$ cat src/rtl/pipeline_pkg.sv
// Shared types for the data-memory arbiter: FSM states, requester IDs, default widths.
// No logic; imported by the arbiter.
// No flow control of its own.
package pipeline_pkg;

    localparam int ADDR_W = 64;
    localparam int DATA_W = 64;

    localparam logic REQ_CPU = 1'b0;
    localparam logic REQ_DBG = 1'b1;

    typedef enum logic [1:0] {
        IDLE     = 2'd0,
        CPU_WAIT = 2'd1,
        DBG_WAIT = 2'd2,
        DBG_DONE = 2'd3
    } arb_state_t;

endpackage

$ cat src/rtl/sat_counter.sv
// Saturating up-counter with synchronous clear; at_limit flags cnt == LIMIT.
// Latency: count updates one cycle after inc/clr; at_limit is combinational on the count.
// No backpressure: clr wins over inc, inc is ignored once saturated.
module sat_counter #(
    parameter int W     = 4,
    parameter int LIMIT = 15
) (
    input  logic clock,
    input  logic reset,
    input  logic inc,
    input  logic clr,
    output logic at_limit
);

    localparam logic [W-1:0] LIM = W'(LIMIT);

    logic [W-1:0] cnt;

    always_ff @(posedge clock or negedge reset) begin
        if (!reset) begin
            cnt <= '0;
        end else if (clr) begin
            cnt <= '0;
        end else if (inc && (cnt != LIM)) begin
            cnt <= cnt + W'(1);
        end
    end

    assign at_limit = (cnt == LIM);

endmodule

$ cat src/rtl/dmem_arbiter.sv
// Shares the data-memory port between the MEM stage (priority) and the debug/loader port.
// Latency: grant cycle + >=1 wait cycle; CPU load data is combinational in the completion cycle.
// Backpressure: cpu_stall freezes the pipeline; dbg_req is held until the dbg_ack pulse.
module dmem_arbiter
    import pipeline_pkg::*;
#(
    parameter int ADDR_W      = pipeline_pkg::ADDR_W,
    parameter int DATA_W      = pipeline_pkg::DATA_W,
    parameter int MAX_WAIT    = 4,
    parameter int MEM_TIMEOUT = 16
) (
    input  logic              clock,
    input  logic              reset,
    input  logic              cpu_req,
    input  logic              cpu_we,
    input  logic [ADDR_W-1:0] cpu_addr,
    input  logic [DATA_W-1:0] cpu_wdata,
    output logic [DATA_W-1:0] cpu_rdata,
    output logic              cpu_stall,
    input  logic              dbg_req,
    input  logic              dbg_we,
    input  logic [ADDR_W-1:0] dbg_addr,
    input  logic [DATA_W-1:0] dbg_wdata,
    output logic [DATA_W-1:0] dbg_rdata,
    output logic              dbg_ack,
    output logic              mem_req,
    output logic              mem_we,
    output logic [ADDR_W-1:0] mem_addr,
    output logic [DATA_W-1:0] mem_wdata,
    input  logic              mem_rvalid,
    input  logic [DATA_W-1:0] mem_rdata,
    output logic              mem_err
);

    localparam int STARVE_W = $clog2(MAX_WAIT + 1);
    localparam int WAIT_W   = (MEM_TIMEOUT > 2) ? $clog2(MEM_TIMEOUT) : 1;

    arb_state_t state, state_nxt;

    logic              in_cpu_wait, in_dbg_wait, in_wait;
    logic              wait_at_limit, starve_at_limit;
    logic              completing, timeout;
    logic              grant_cpu, grant_dbg, owner;
    logic              sel_we;
    logic [ADDR_W-1:0] sel_addr;
    logic [DATA_W-1:0] sel_wdata;
    logic [DATA_W-1:0] comp_data;
    logic [DATA_W-1:0] cpu_rdata_q;

    assign in_cpu_wait = (state == CPU_WAIT);
    assign in_dbg_wait = (state == DBG_WAIT);
    assign in_wait     = in_cpu_wait | in_dbg_wait;

    // A timed-out access completes in the same cycle the counter hits its limit.
    assign completing = in_wait & (mem_rvalid | wait_at_limit);
    assign timeout    = in_wait & ~mem_rvalid & wait_at_limit;
    assign comp_data  = mem_rvalid ? mem_rdata : '0;

    // DBG_DONE still sees the old dbg_req, so debug may only win from IDLE.
    assign grant_dbg = (state == IDLE) & dbg_req & (~cpu_req | starve_at_limit);
    assign grant_cpu = ((state == IDLE) | (state == DBG_DONE)) & cpu_req & ~grant_dbg;

    assign owner     = grant_dbg ? REQ_DBG : REQ_CPU;
    assign sel_we    = (owner == REQ_DBG) ? dbg_we    : cpu_we;
    assign sel_addr  = (owner == REQ_DBG) ? dbg_addr  : cpu_addr;
    assign sel_wdata = (owner == REQ_DBG) ? dbg_wdata : cpu_wdata;

    sat_counter #(
        .W     (STARVE_W),
        .LIMIT (MAX_WAIT)
    ) u_starve (
        .clock    (clock),
        .reset    (reset),
        .inc      (grant_cpu & dbg_req & (state == IDLE)),
        .clr      (grant_dbg),
        .at_limit (starve_at_limit)
    );

    sat_counter #(
        .W     (WAIT_W),
        .LIMIT (MEM_TIMEOUT - 1)
    ) u_wait (
        .clock    (clock),
        .reset    (reset),
        .inc      (in_wait & ~mem_rvalid),
        .clr      (~in_wait | completing),
        .at_limit (wait_at_limit)
    );

    always_ff @(posedge clock or negedge reset) begin
        if (!reset) begin
            state <= IDLE;
        end else begin
            state <= state_nxt;
        end
    end

    always_comb begin
        state_nxt = state;
        case (state)
            IDLE, DBG_DONE: begin
                if (grant_dbg) begin
                    state_nxt = DBG_WAIT;
                end else if (grant_cpu) begin
                    state_nxt = CPU_WAIT;
                end else begin
                    state_nxt = IDLE;
                end
            end
            CPU_WAIT: if (completing) state_nxt = IDLE;
            DBG_WAIT: if (completing) state_nxt = DBG_DONE;
            default:  state_nxt = IDLE;
        endcase
    end

    always_ff @(posedge clock or negedge reset) begin
        if (!reset) begin
            mem_req     <= 1'b0;
            mem_we      <= 1'b0;
            mem_addr    <= '0;
            mem_wdata   <= '0;
            cpu_rdata_q <= '0;
            dbg_rdata   <= '0;
            mem_err     <= 1'b0;
        end else begin
            mem_req <= grant_cpu | grant_dbg;
            if (grant_cpu | grant_dbg) begin
                mem_we    <= sel_we;
                mem_addr  <= sel_addr;
                mem_wdata <= sel_wdata;
            end
            if (in_cpu_wait & completing) begin
                cpu_rdata_q <= comp_data;
            end
            if (in_dbg_wait & completing) begin
                dbg_rdata <= comp_data;
            end
            if (timeout) begin
                mem_err <= 1'b1;
            end
        end
    end

    assign cpu_rdata = (in_cpu_wait & completing) ? comp_data : cpu_rdata_q;
    assign cpu_stall = reset & cpu_req & ~(in_cpu_wait & completing);
    assign dbg_ack   = (state == DBG_DONE);

endmodule

$ cat config.mk
export PLATFORM = ihp-sg13g2
export DESIGN_NAME = dmem_arbiter
export DESIGN_NICKNAME = d
export VERILOG_FILES = /design/src/rtl/pipeline_pkg.sv /design/src/rtl/sat_counter.sv /design/src/rtl/dmem_arbiter.sv
export SDC_FILE = /design/constraint.sdc
export NUM_CORES = 1
export LEC_CHECK = 0
export BUFFER_PORTS_ARGS = -buffer_cell sg13g2_buf_2
export CORE_MARGIN = 30
export CORE_UTILIZATION = 44
export DETAILED_ROUTE_END_ITERATION = 8
export PLACE_DENSITY_LB_ADDON = 0.08
export SLEW_MARGIN = 5
export SYNTH_ARGS = -nofsm -noshare
export SYNTH_HDL_FRONTEND = slang
export SYNTH_SLANG_ARGS = --single-unit
$ cat constraint.sdc
create_clock -name clock -period 1.08 [get_ports clock]
set_input_delay 0.216 -clock clock [delete_from_list [all_inputs] [get_ports clock]]
set_output_delay 0.216 -clock clock [all_outputs]
set_load 0.005 [all_outputs]
== Word-level counts from Yosys, hierarchy flattened ==
Index checks and enable logic that the tools add are counted.

* Register bits after elaboration: 268
* Input port bits: 327
* Output and inout port bits: 261
* Logic and storage cells: 67

* $add $sub $neg: 2
* Eq/ne operators: 9
* Muxes and demuxes: 15
* Bitwise logic cells: 24
* Reductions and logical operators: 7

{| class="wikitable"
|+ Operators with widths
! cell !! count
|-
| 2-to-1 mux 64 bit || 4
|-
| AND 1 bit || 13
|-
| 2-to-1 mux 4 bit || 2
|-
| 2-to-1 mux 2 bit || 3
|-
| 2-to-1 mux 3 bit || 2
|-
| bitwise OR 1 bit || 6
|-
| case mux 2 bit (3 select lines) || 1
|-
| inverter 1 bit || 5
|-
| adder 4 x 1 -> 4 bit, second input constant || 1
|-
| equality test 2 bit, second input constant || 2
|-
| equality test 4 bit, second input constant || 1
|-
| != test 2 x 1 -> 1 bit, second input constant || 2
|-
| != test 4 bit, second input constant || 1
|-
| nonzero test 2 bit || 2
|-
| adder 3 x 1 -> 3 bit, second input constant || 1
|-
| equality test 3 bit, second input constant || 1
|-
| 2-to-1 mux 1 bit || 3
|-
| != test 3 bit, second input constant || 1
|-
| equality test 2 x 1 -> 1 bit, second input constant || 1
|-
| logical AND 1 bit || 2
|-
| logical NOT 2 bit || 1
|-
| AND reduction 2 bit || 1
|-
| OR reduction 2 bit || 1
|}

== Depth between registers and ports, before layout ==
Gate-level depths: netlist of the first run.

* Word-level depth: 10
* Depth in mapped cells: 9
* Mapped depth without buffers: 4

== Hierarchy ==
Synthesis of the first run repeated with hierarchy kept, for this count alone.

* Cells, all modules: 903
* Area total of the unflattened synthesis: 21513.9 um2

{| class="wikitable"
|+ Modules (own cells, without submodules)
! module !! instances !! cells an instance !! area an instance (um2) !! sequential area each (um2)
|-
| dmem_arbiter || 1 || 868 || 20900.7 || 12786.1
|-
| sat_counter at u_wait || 1 || 21 || 359.3 || 196.0
|-
| sat_counter at u_starve || 1 || 14 || 254.0 || 147.0
|}

== Worst setup path after synthesis of the first run ==
OpenSTA, ideal clock, no wires.

* Path kind: register to register
* Start: register state[0]
* End: register mem_addr[0]
* Setup time: 0.122 ns
* Data arrival time: 0.983 ns
* Data required time: 0.958 ns
* Setup slack: -0.024 ns
* Cell stages (with the launch flop): 10
* Buffers on the path: 5
* Clock period less this slack: 1.104 ns
* Path through: dfrbpq_1 buf_8 nand2b_1 buf_2 nand3_1 buf_4 buf_8 buf_8 mux2_1 mux2_1

* Cells in the longest elaborated chain, start to end: 6
* Elaborated cells on any way between the ends: 11
* Classes of those cells: eq/ne: 1; mux: 2; bitwise: 7; reduce/logical: 1

{| class="wikitable"
|+ Ends and longest elaborated chain
! element !! line !! source
|-
| start: declaration || dmem_arbiter.sv:38 || <nowiki>arb_state_t state, state_nxt;</nowiki>
|-
| start signal: assignment || dmem_arbiter.sv:94 || <nowiki>state <= state_nxt;</nowiki>
|-
| logical NOT 2 bit || dmem_arbiter.sv:60, dmem_arbiter.sv:61 ||
|-
| AND 1 bit (2 in series) || dmem_arbiter.sv:60 || <nowiki>assign grant_dbg = (state == IDLE) & dbg_req & (~cpu_req | starve_at_limit);</nowiki>
|-
| inverter 1 bit || dmem_arbiter.sv:61 || <nowiki>assign grant_cpu = ((state == IDLE) | (state == DBG_DONE)) & cpu_req & ~grant_dbg;</nowiki>
|-
| AND 1 bit || dmem_arbiter.sv:61 ||
|-
| bitwise OR 1 bit || dmem_arbiter.sv:127 || <nowiki>if (grant_cpu | grant_dbg) begin</nowiki>
|-
| end signal: assignment || dmem_arbiter.sv:129 || <nowiki>mem_addr <= sel_addr;</nowiki>
|-
| end: declaration || dmem_arbiter.sv:28 || <nowiki>output logic [ADDR_W-1:0] mem_addr,</nowiki>
|}

Several ways; a longest one is shown, not always the timed one.
A chain may end at the register's enable or synchronous reset.

== Worst setup path after layout of the first run ==
* Start: register u_wait.cnt[3]
* End: output port cpu_rdata[49]

* Cells in the longest elaborated chain, start to end: 5

{| class="wikitable"
|+ Ends and longest elaborated chain
! element !! line !! source
|-
| start: declaration || sat_counter.sv:17 || <nowiki>logic [W-1:0] cnt;</nowiki>
|-
| start signal: assignment || sat_counter.sv:25 || <nowiki>cnt <= cnt + W'(1);</nowiki>
|-
| equality test 4 bit || sat_counter.sv:29 || <nowiki>assign at_limit = (cnt == LIM);</nowiki>
|-
| bitwise OR 1 bit || dmem_arbiter.sv:55 || <nowiki>assign completing = in_wait & (mem_rvalid | wait_at_limit);</nowiki>
|-
| AND 1 bit || dmem_arbiter.sv:55 ||
|-
| AND 1 bit || dmem_arbiter.sv:144 || <nowiki>assign cpu_rdata = (in_cpu_wait & completing) ? comp_data : cpu_rdata_q;</nowiki>
|-
| 2-to-1 mux 64 bit || dmem_arbiter.sv:144 ||
|-
| end: declaration || dmem_arbiter.sv:18 || <nowiki>output logic [DATA_W-1:0] cpu_rdata,</nowiki>
|}

Every way passes these cells.

==> flow_summary.yaml, run 1 <==
timing:
  setup_tns_ns: -43.24
  drv_fanout: 0
  timing.fmax_ghz: 0.666
  grt_setup_unrepaired: "true"
  maxSlewViolCount: 0
  setup_viol_count_final: 282
  fin_crit_ns: 1.50
  clock_skew_ns: 0.00976
  max_slew_margin_pct: 90.7
  final_hold_viol_count: 0
  worst_pin_slew_ns: 0.233
  fin_ws_ns: -0.421
  hold_slack_ns: 0.0997
  fin_crit_sh_pct: 139
run:
  cap_viol_max_count: 0
detailed_routing:
  detail-route-antenna-nets: 0
  first_iter_violations: 461
  drt-pass1-iter-count: 4
  vias_per_cell: 5.65
  wirelength_mm: 73.8
  route.detailed.drc: 0
  via_count: 10817
  wl_per_cell_um: 38.6
worst_setup_path:
  path_cells: "and4_1 -> o21ai_1 -> buf_2 -> buf_8 -> buf_16 -> nand2_2 -> o21ai_1 -> buf_2"
  worst-path-max-fanout: 8
  crit_type: "flip-flop to primary output"
  critPathCaptureType: "primary output"
  max_stage_delay_ns: 0.18
  cp.arrival_ns: 1.29
  start_kind: "flip-flop"
  cp-startpoint: "u_wait.cnt[3]"
  critical_path_required_ns: 0.86
  reg2reg_slack_ns: -0.37
  r2r_start: "u_wait.cnt[3]"
  crit_buf_inv: 4
  crit_family: "buffers and inverters"
  slowest_stage: "dfrbpq_1"
hold_path:
  hold_class: "input port to flip-flop"
  hold_path.startpoint: "dbg_wdata[11]"
cells_and_area:
  antenna_cells: 0
  final_cell_area_um2: 34500
  drive_above_1_share_pct: 48.0
  area_growth_pct: 58.4
  final_nets: 2237
die:
  start_util_pct: 44.8
  core_area_um2: 48600
  tapCellCount: 0
  fp-row-count: 58
  die_height_um: 282
  pin_count: 588
  die_w_um: 282
  die_area_um2: 79800
yosys:
  yosys.area.top_type: "dfrbpq_1"
  synthCells: 972
  synth.net_count: 1299
  ys_top_cells_by_count: "dfrbpq_1 (268), mux2_1 (259), nand2_1 (197), o21ai_1 (138), buf_1 (25)"
  yosys-top-cells-area: "dfrbpq_1 (60%), mux2_1 (22%), nand2_1 (6.6%), o21ai_1 (5.8%), buf_8 (1.5%)"
  synth.distinct_cells: 24
  ys_ff_latch: 268
  post-synth-top-area-fraction_pct: 60.3
  yosys_most_used_dff: "dfrbpq_1"
  syn_area_per_cell_um2: 22.4
  yosysSeqAreaShare_pct: 60.3
  yosys_warnings: 1
  syn_area_um2: 21800
  yosysMostFrequentCell: "dfrbpq_1"
global_routing:
  grt_max_degree: 9
  grt_pass1_vias: 12108
  grt-ovfl-total: 0
  grt_pass1_wl_mm: 102
  antenna_found_initial: 0
  grt_usage_pct: 11.7
placed_design:
  pre_cts_ws_ns: -0.319
  port_buffers: 587
  globalplace.congestion: 0.645
  placed_area_um2: 29300
  dp_hpwl_mm: 59.4
pwr:
  intPower_mw: 37.2
  leakage_nw: 1250
  power_frac_seq_pct: 43.9
  pwr-share-clk_pct: 18.4
  vdd_ir_drop_max_mv: 41.5
  power.net_switching_mw: 12.1
  combPwrFrac_pct: 37.7
  power_density_nw_per_um2: 1430
  swShare_pct: 24.5
  total_power_mw: 49.3
clocking:
  cts_buffers: 43
  clock-root-buffer: "buf_8"
  clock-sinks: 268
  clk_latency_ns: 0.31
  cts_hold_buf: 0
  path_clk_slew_ns: 0.03
  cts_tree: "done"
  cts_htree_levels: 3
  clockBufferDepth: 3
status:
  status: "finished, violations left"
  violations: "negative setup slack"
cell usage in the layout, fill, tap and decap left out, types with 2 or more instances in the layout:
| cell | netlist | final |
|---|---|---|
| nor2b_2 | 0 | 2 |
| nor2b_1 | 4 | 2 |
| nand2b_1 | 7 | 6 |
| buf_1 | 25 | 206 |
| a21o_1 | 2 | 2 |
| buf_2 | 19 | 643 |
| nor3_1 | 5 | 4 |
| mux2_1 | 259 | 259 |
| buf_8 | 14 | 58 |
| nand2_1 | 197 | 99 |
| nand3_1 | 3 | 3 |
| dfrbpq_1 | 268 | 264 |
| nor2_1 | 4 | 3 |
| dfrbpq_2 | 0 | 4 |
| buf_16 | 0 | 96 |
| o21ai_1 | 138 | 138 |
| buf_4 | 16 | 13 |
| nand2_2 | 1 | 99 |
sequential cells by signal, summed over array words and instances, names as in the netlist, 2 cells and up:
signal / cells
state: 2
mem_addr: 64
mem_wdata: 64
u_wait.cnt: 4
cpu_rdata_q: 64
dbg_rdata: 64
u_starve.cnt: 3
path summary, 6_finish.rpt:
check | to | cells after the start
worst max-delay path | cpu_rdata[49] | 8
max in group asynchronous | cpu_rdata_q[32] | 5
worst max register to register | cpu_rdata_q[37] | 14
worst min register to register | dbg_rdata[8] | 2
min in group asynchronous | mem_wdata[9] | 2
worst min-delay path | mem_wdata[11] | 2
layer usage:
metal | GRT usage, % | wire [um] | up-vias
Metal3 | 19.4 | 34300 | 145
Metal4 | 0.245 | 1280 | 4
Metal1 | - | - | 5450
Metal2 | 27.9 | 38300 | 5218
Metal5 | 0 | 19 | -
layout make-up:
| type | instances | area, um2 |
|---|---|---|
| Multi-Input combinational cell | 629 | 8110 |
| Timing Repair Buffer | 967 | 11200 |
| Sequential cell | 268 | 13100 |
| Fill cell | 2080 | 14100 |
| Clock inverter | 1 | 10.9 |
| Clock buffer | 49 | 2030 |
| Inverter | 1 | 5.44 |
through the flow:
stage | utilization, % | std cells
after floorplan | - | 972
after global placement | 60.3 | 1770
after detailed placement | 60.3 | 1773
after CTS | 71.0 | 1971
after global routing | 71.0 | 1915
final | 71.0 | 1915
cell families after synthesis:
group | synth area share [%]
muxes | 21.6
buffers and inverters | 4.23
AOI/OAI and AO/OA | 5.95
xor gates and xnor gates | 0.133
DFF | 60.3
and+or+nand+nor | 7.80
repair_timing:
item | CTS | global route
resized for setup | 232 | 73
setup endpoints to repair | 288 | 309
setup buffers | 169 | 37
pin swaps | 62 | 24
power by group through the flow:
| stage | registers (mW) | clock network, mW | logic, mW |
|---|---|---|---|
| 2_1_floorplan | 21.3 | 0 | 7.20 |
| 3_3_place_gp | 21.4 | 0 | 14.8 |
| 3_5_place_dp | 21.5 | 0 | 15.1 |
| 4_1_cts | 21.6 | 9.07 | 18.3 |
| 5_1_grt | 22.0 | 9.45 | 19.9 |
| 6_report | 21.7 | 9.06 | 18.6 |
(Power assumes the default switching activity.)
==> run 2, diff against run 1 <==
--- a/config.mk
+++ b/config.mk
@@ -10,7 +10,9 @@
 export CORE_UTILIZATION = 44
 export DETAILED_ROUTE_END_ITERATION = 8
 export PLACE_DENSITY_LB_ADDON = 0.08
+export RECOVER_POWER = 100
 export SLEW_MARGIN = 5
 export SYNTH_ARGS = -nofsm -noshare
 export SYNTH_HDL_FRONTEND = slang
 export SYNTH_SLANG_ARGS = --single-unit
+export TNS_END_PERCENT = 10
==> run 2 against run 1 <==
Compared with the run above: the run still ends with negative setup slack unresolved; worst hold slack improved by 0.0046 ns; critical endpoint is now cpu_rdata[59]; largest cell class unchanged; die area unchanged; clock-buffer cell count unchanged; highest routed layer unchanged; design area decreased by 7.2%; critical path depth unchanged; clock power decreased by 1%; final cell count decreased by 2.2%; routed wire length decreased by 6.4%; setup slack improved by 0.0094 ns.
==> flow_summary.yaml, run 2 (synthesis gave the netlist of run 1 again) <==
detailed_routing:
  drt-pass1-iter-count: 5
  wl_per_cell_um: 36.9
  vias_per_cell: 5.56
  detail-route-antenna-nets: 0
  route.detailed.drc: 0
  first_iter_violations: 506
  via_count: 10406
  wirelength_mm: 69.1
timing:
  clock_skew_ns: 0.00509
  setup_viol_count_final: 199
  max_slew_margin_pct: 90.0
  drv_fanout: 0
  hold_slack_ns: 0.104
  grt_setup_unrepaired: "true"
  worst_pin_slew_ns: 0.251
  timing.fmax_ghz: 0.670
  final_hold_viol_count: 0
  fin_crit_ns: 1.49
  fin_crit_sh_pct: 138
  maxSlewViolCount: 0
  setup_tns_ns: -30.32
  fin_ws_ns: -0.412
clocking:
  cts_tree: "done"
  path_clk_slew_ns: 0.03
  cts_hold_buf: 0
  clockBufferDepth: 3
  clock-root-buffer: "buf_8"
  clk_latency_ns: 0.30
  cts_buffers: 43
  clock-sinks: 268
  cts_htree_levels: 3
worst_setup_path:
  critical_path_required_ns: 0.86
  cp-startpoint: "u_wait.cnt[1]"
  r2r_start: "u_wait.cnt[1]"
  cp.arrival_ns: 1.28
  critPathCaptureType: "primary output"
  worst-path-max-fanout: 8
  start_kind: "flip-flop"
  crit_type: "flip-flop to primary output"
pwr:
  vdd_ir_drop_max_mv: 44.8
  leakage_nw: 1300
  power_density_nw_per_um2: 1430
global_routing:
  grt_pass1_wl_mm: 95.1
  antenna_found_initial: 0
  grt_max_degree: 9
  grt-ovfl-total: 0
  grt_usage_pct: 10.9
  grt_pass1_vias: 11458
status:
  violations: "negative setup slack"
  status: "finished, violations left"
die:
  core_area_um2: 48600
  die_height_um: 282
  pin_count: 588
  tapCellCount: 0
  fp-row-count: 58
  start_util_pct: 44.8
  die_w_um: 282
  die_area_um2: 79800
cells_and_area:
  antenna_cells: 0
  final_cell_mix: "buf_1 (421), buf_2 (419), dfrbpq_1 (266), mux2_1 (259), nand2_1 (174)"
  layout_commonest_cell: "buf_1"
  drive_above_1_share_pct: 31.2
  final_nets: 2195
  area_growth_pct: 47.1
  final_util_pct: 65.9
  fin_cells: 1873
hold_path:
  hold_path.startpoint: "dbg_wdata[58]"
  hold_class: "input port to flip-flop"
placed_design:
  dp_hpwl_mm: 58.2
  port_buffers: 587
  place_inst: 1782
  globalplace.congestion: 0.644
run:
  cap_viol_max_count: 0
## run 2: worst paths after layout
path,endpoint,slack (ns),cells past startpoint
hold / removal,mem_wdata[58],0.10,2
max in group asynchronous,cpu_rdata_q[49],0.08,4
setup reg to reg,cpu_rdata_q[25],-0.38,15
hold reg to reg,dbg_rdata[24],0.28,2
setup / recovery,cpu_rdata[59],-0.41,8
min in group asynchronous,mem_err,0.39,2
## run 2: cell type report
type,instances,area [um2]
fillers,2412,16600
flip-flops and latches,268,13100
repair buffers,925,9030
multi-input cells,629,7820
clock buffers,49,2030
clock inverters,1,10.9
inverters,1,5.44
## run 2: critical path, stage by stage, from the launching register on
cell	delay [ns]
dfrbpq_1	0.18
and4_1	0.10
o21ai_1	0.13
buf_8	0.14
buf_8	0.08
buf_8	0.08
nand2_1	0.06
o21ai_1	0.08
buf_2	0.13
## run 2: per-stage QoR
stage,setup WS [ns],power (mW),area [um2]
2_1_floorplan,-0.00855,28.4,21800
3_3_place_gp,-0.104,36.4,29800
3_5_place_dp,-0.134,36.7,29800
4_1_cts,-0.430,46.6,32500
5_1_grt,-0.516,48.0,32000
6_report,-0.412,45.9,32000
## run 2: layer usage
| layer | GRT usage, % | vias up | wire (um) |
|---|---|---|---|
| Metal5 | 0 | - | 6 |
| Metal4 | 0.314 | 2 | 1260 |
| Metal3 | 18.6 | 135 | 32800 |
| Metal2 | 25.4 | 4901 | 35100 |
| Metal1 | - | 5368 | - |
## run 2: repair_timing
item,CTS,global route
hold endpoints to repair,0,0
gates resized for setup,50,28
setup endpoints to repair,218,272
pin swaps,21,8
setup buffers,51,12
## run 2: report_power, final
group | internal (mW) | total [mW] | switching [mW]
clock | 5.98 | 8.93 | 2.95
combinational | 8.83 | 15.5 | 6.69
sequential | 20.0 | 21.4 | 1.42
==> run 3, diff against run 2 <==
==> constraint.sdc (replaced) <==
create_clock -name clock -period 1.08 [get_ports clock]
set_input_delay 0.054 -clock clock [delete_from_list [all_inputs] [get_ports clock]]
set_output_delay 0.054 -clock clock [all_outputs]
set_load 0.005 [all_outputs]
==> run 3 against run 2 <==
Compared with the run above: critical path type is now flip-flop to flip-flop; final cell count grew 7.0%; the flow still finishes with violations (negative setup slack); critical path depth grew 5; worst hold slack lost 0.074 ns; routed wire length grew 10%.
==> flow_summary.yaml, run 3 (synthesis gave the netlist of run 1 again) <==
timing:
  fin_crit_sh_pct: 132
  fin_ws_ns: -0.342
  max_slew_margin_pct: 88.4
  maxSlewViolCount: 0
  grt_setup_unrepaired: "true"
  drv_fanout: 0
  worst_pin_slew_ns: 0.290
  timing.fmax_ghz: 0.703
  clock_skew_ns: 0.00767
  final_hold_viol_count: 0
  fin_crit_ns: 1.42
  setup_viol_count_final: 203
pwr:
  intPower_mw: 34.9
  combPwrFrac_pct: 34.2
  power_frac_seq_pct: 46.4
  pwr-share-clk_pct: 19.4
  leakage_nw: 1240
  swShare_pct: 24.8
  vdd_ir_drop_max_mv: 19.3
  power.net_switching_mw: 11.5
  power_density_nw_per_um2: 1340
  total_power_mw: 46.4
global_routing:
  grt.busiest_layer: "Metal2"
  grt_max_degree: 9
  antenna_found_initial: 0
  grt_pass1_wl_mm: 103
  metal2_usage_pct: 28.6
  use_metal4_pct: 0.383
  grt_pass1_vias: 11914
  use_metal3_pct: 18.9
  grt-ovfl-total: 0
  grt_usage_pct: 11.7
worst_setup_path:
  cp_common_cell: "buf_1"
  r2r_start: "state[0]"
  worst-path-max-fanout: 6
  slowest_stage: "dfrbpq_2"
  max_stage_delay_ns: 0.20
  crit_family: "buffers and inverters"
  cp-startpoint: "state[0]"
  crit_type: "flip-flop to flip-flop"
  cp.arrival_ns: 1.61
  path_cells: "buf_8 -> nor2b_2 -> o21ai_1 -> buf_2 -> buf_8 -> buf_16 -> nand2_2 -> o21ai_1 -> buf_1 -> buf_1 -> buf_1 -> buf_1 -> buf_1"
  critPathCaptureType: "flip-flop"
  critical_path_required_ns: 1.27
  crit_buf_inv: 9
  start_kind: "flip-flop"
clocking:
  cts_tree: "done"
  clock-root-buffer: "buf_8"
  cts_htree_levels: 3
  clock-sinks: 268
  path_clk_slew_ns: 0.03
  clockBufferDepth: 3
  cts_buffers: 43
  clk_latency_ns: 0.31
detailed_routing:
  first_iter_violations: 651
  wl_per_cell_um: 38.1
  drt-pass1-iter-count: 4
  wirelength_mm: 76.3
  via_count: 11410
  route.detailed.drc: 0
  detail-route-antenna-nets: 0
  vias_per_cell: 5.69
hold_path:
  hold_class: "input port to flip-flop"
  hold_path.startpoint: "cpu_addr[34]"
placed_design:
  place_inst: 1683
  port_buffers: 587
  dp_hpwl_mm: 57.8
  globalplace.congestion: 0.646
die:
  die_w_um: 282
  core_area_um2: 48600
  pin_count: 588
  die_height_um: 282
  tapCellCount: 0
  die_area_um2: 79800
  fp-row-count: 58
  start_util_pct: 44.8
status:
  status: "finished, violations left"
  violations: "negative setup slack"
run:
  cap_viol_max_count: 0
cells_and_area:
  fin_cells: 2004
  final_cell_mix: "buf_2 (429), buf_1 (339), dfrbpq_1 (265), mux2_1 (259), dlygate4sd3_1 (216)"
  final_nets: 2326
  drive_above_1_share_pct: 29.6
  area_growth_pct: 59.7
  layout_commonest_cell: "buf_2"
  antenna_cells: 0
-- run 3: changes by cell type in the layout (fill, tap and decap cells not counted), moves of 2 or more --
| cell | previous run | this run |
|---|---|---|
| nand2_2 | 24 | 38 |
| buf_2 | 419 | 429 |
| dlygate4sd3_1 | 0 | 216 |
| nand2b_1 | 5 | 7 |
| buf_8 | 62 | 49 |
| buf_1 | 421 | 339 |
| nand2b_2 | 2 | 0 |
| nand2_1 | 174 | 160 |
-- run 3: cell type report --
type	count	area (um2)
flip-flops and latches	268	13100
fillers	2043	13900
multi-input cells	629	7860
repair buffers	1056	11700
clock buffers	49	2030
inverters	1	5.44
clock inverters	1	10.9
-- run 3: what timing repair did --
item	in CTS	in global routing
resized for setup	54	60
hold endpoints to repair	241	13
setup endpoints to repair	240	268
setup buffers	36	29
pin swaps	27	16
hold buffers	203	13
-- run 3: final timing paths --
path	slack, ns	cells past startpoint	to
setup / recovery	-0.34	13	cpu_rdata_q[45]
hold / removal	0.03	3	mem_addr[34]
setup reg to reg	-0.34	13	cpu_rdata_q[45]
hold reg to reg	0.28	1	mem_err
max in group asynchronous	0.06	4	dbg_rdata[36]
min in group asynchronous	0.36	2	mem_wdata[45]
-- run 3: worst min-delay path, cell delays in order --
cell and delay, ns:
buf_2 0.05, mux2_1 0.09, mux2_1 0.08
-- run 3: stage by stage --
stage | area (um2) | setup slack, ns | hold WS, ns | TNS [ns] | utilization, %
2_1_floorplan | 21800 | -0.00855 | 0.151 | -0.835 | -
4_1_cts | 34500 | -0.283 | 0.000185 | -27.69 | 71.0
5_1_grt | 34800 | -0.410 | 0.0000636 | -47.89 | 71.5
6_report | 34800 | -0.342 | 0.0307 | -24.54 | 71.5
3_5_place_dp | 28700 | -0.0727 | 0.247 | -6.59 | 59.0
3_3_place_gp | 28700 | -0.0685 | 0.246 | -5.51 | 59.0
-- run 3: power groups by stage --
| stage | registers, mW | clock network (mW) | logic [mW] |
|---|---|---|---|
| after global placement | 21.4 | 0 | 14.4 |
| after detailed placement | 21.5 | 0 | 14.6 |
| final | 21.5 | 9.00 | 15.9 |
| after CTS | 21.5 | 9.03 | 15.7 |
| after global routing | 21.9 | 9.40 | 17.0 |
| after floorplan | 21.3 | 0 | 7.17 |
-- run 3: routing by layer --
metal	routed length (um)	part of all wire, %	vias to the layer above
Metal1	-	-	5625
Metal2	40400	53	5504
Metal3	33900	44	281
Metal4	1980	2.6	0
Metal5	0	0	-
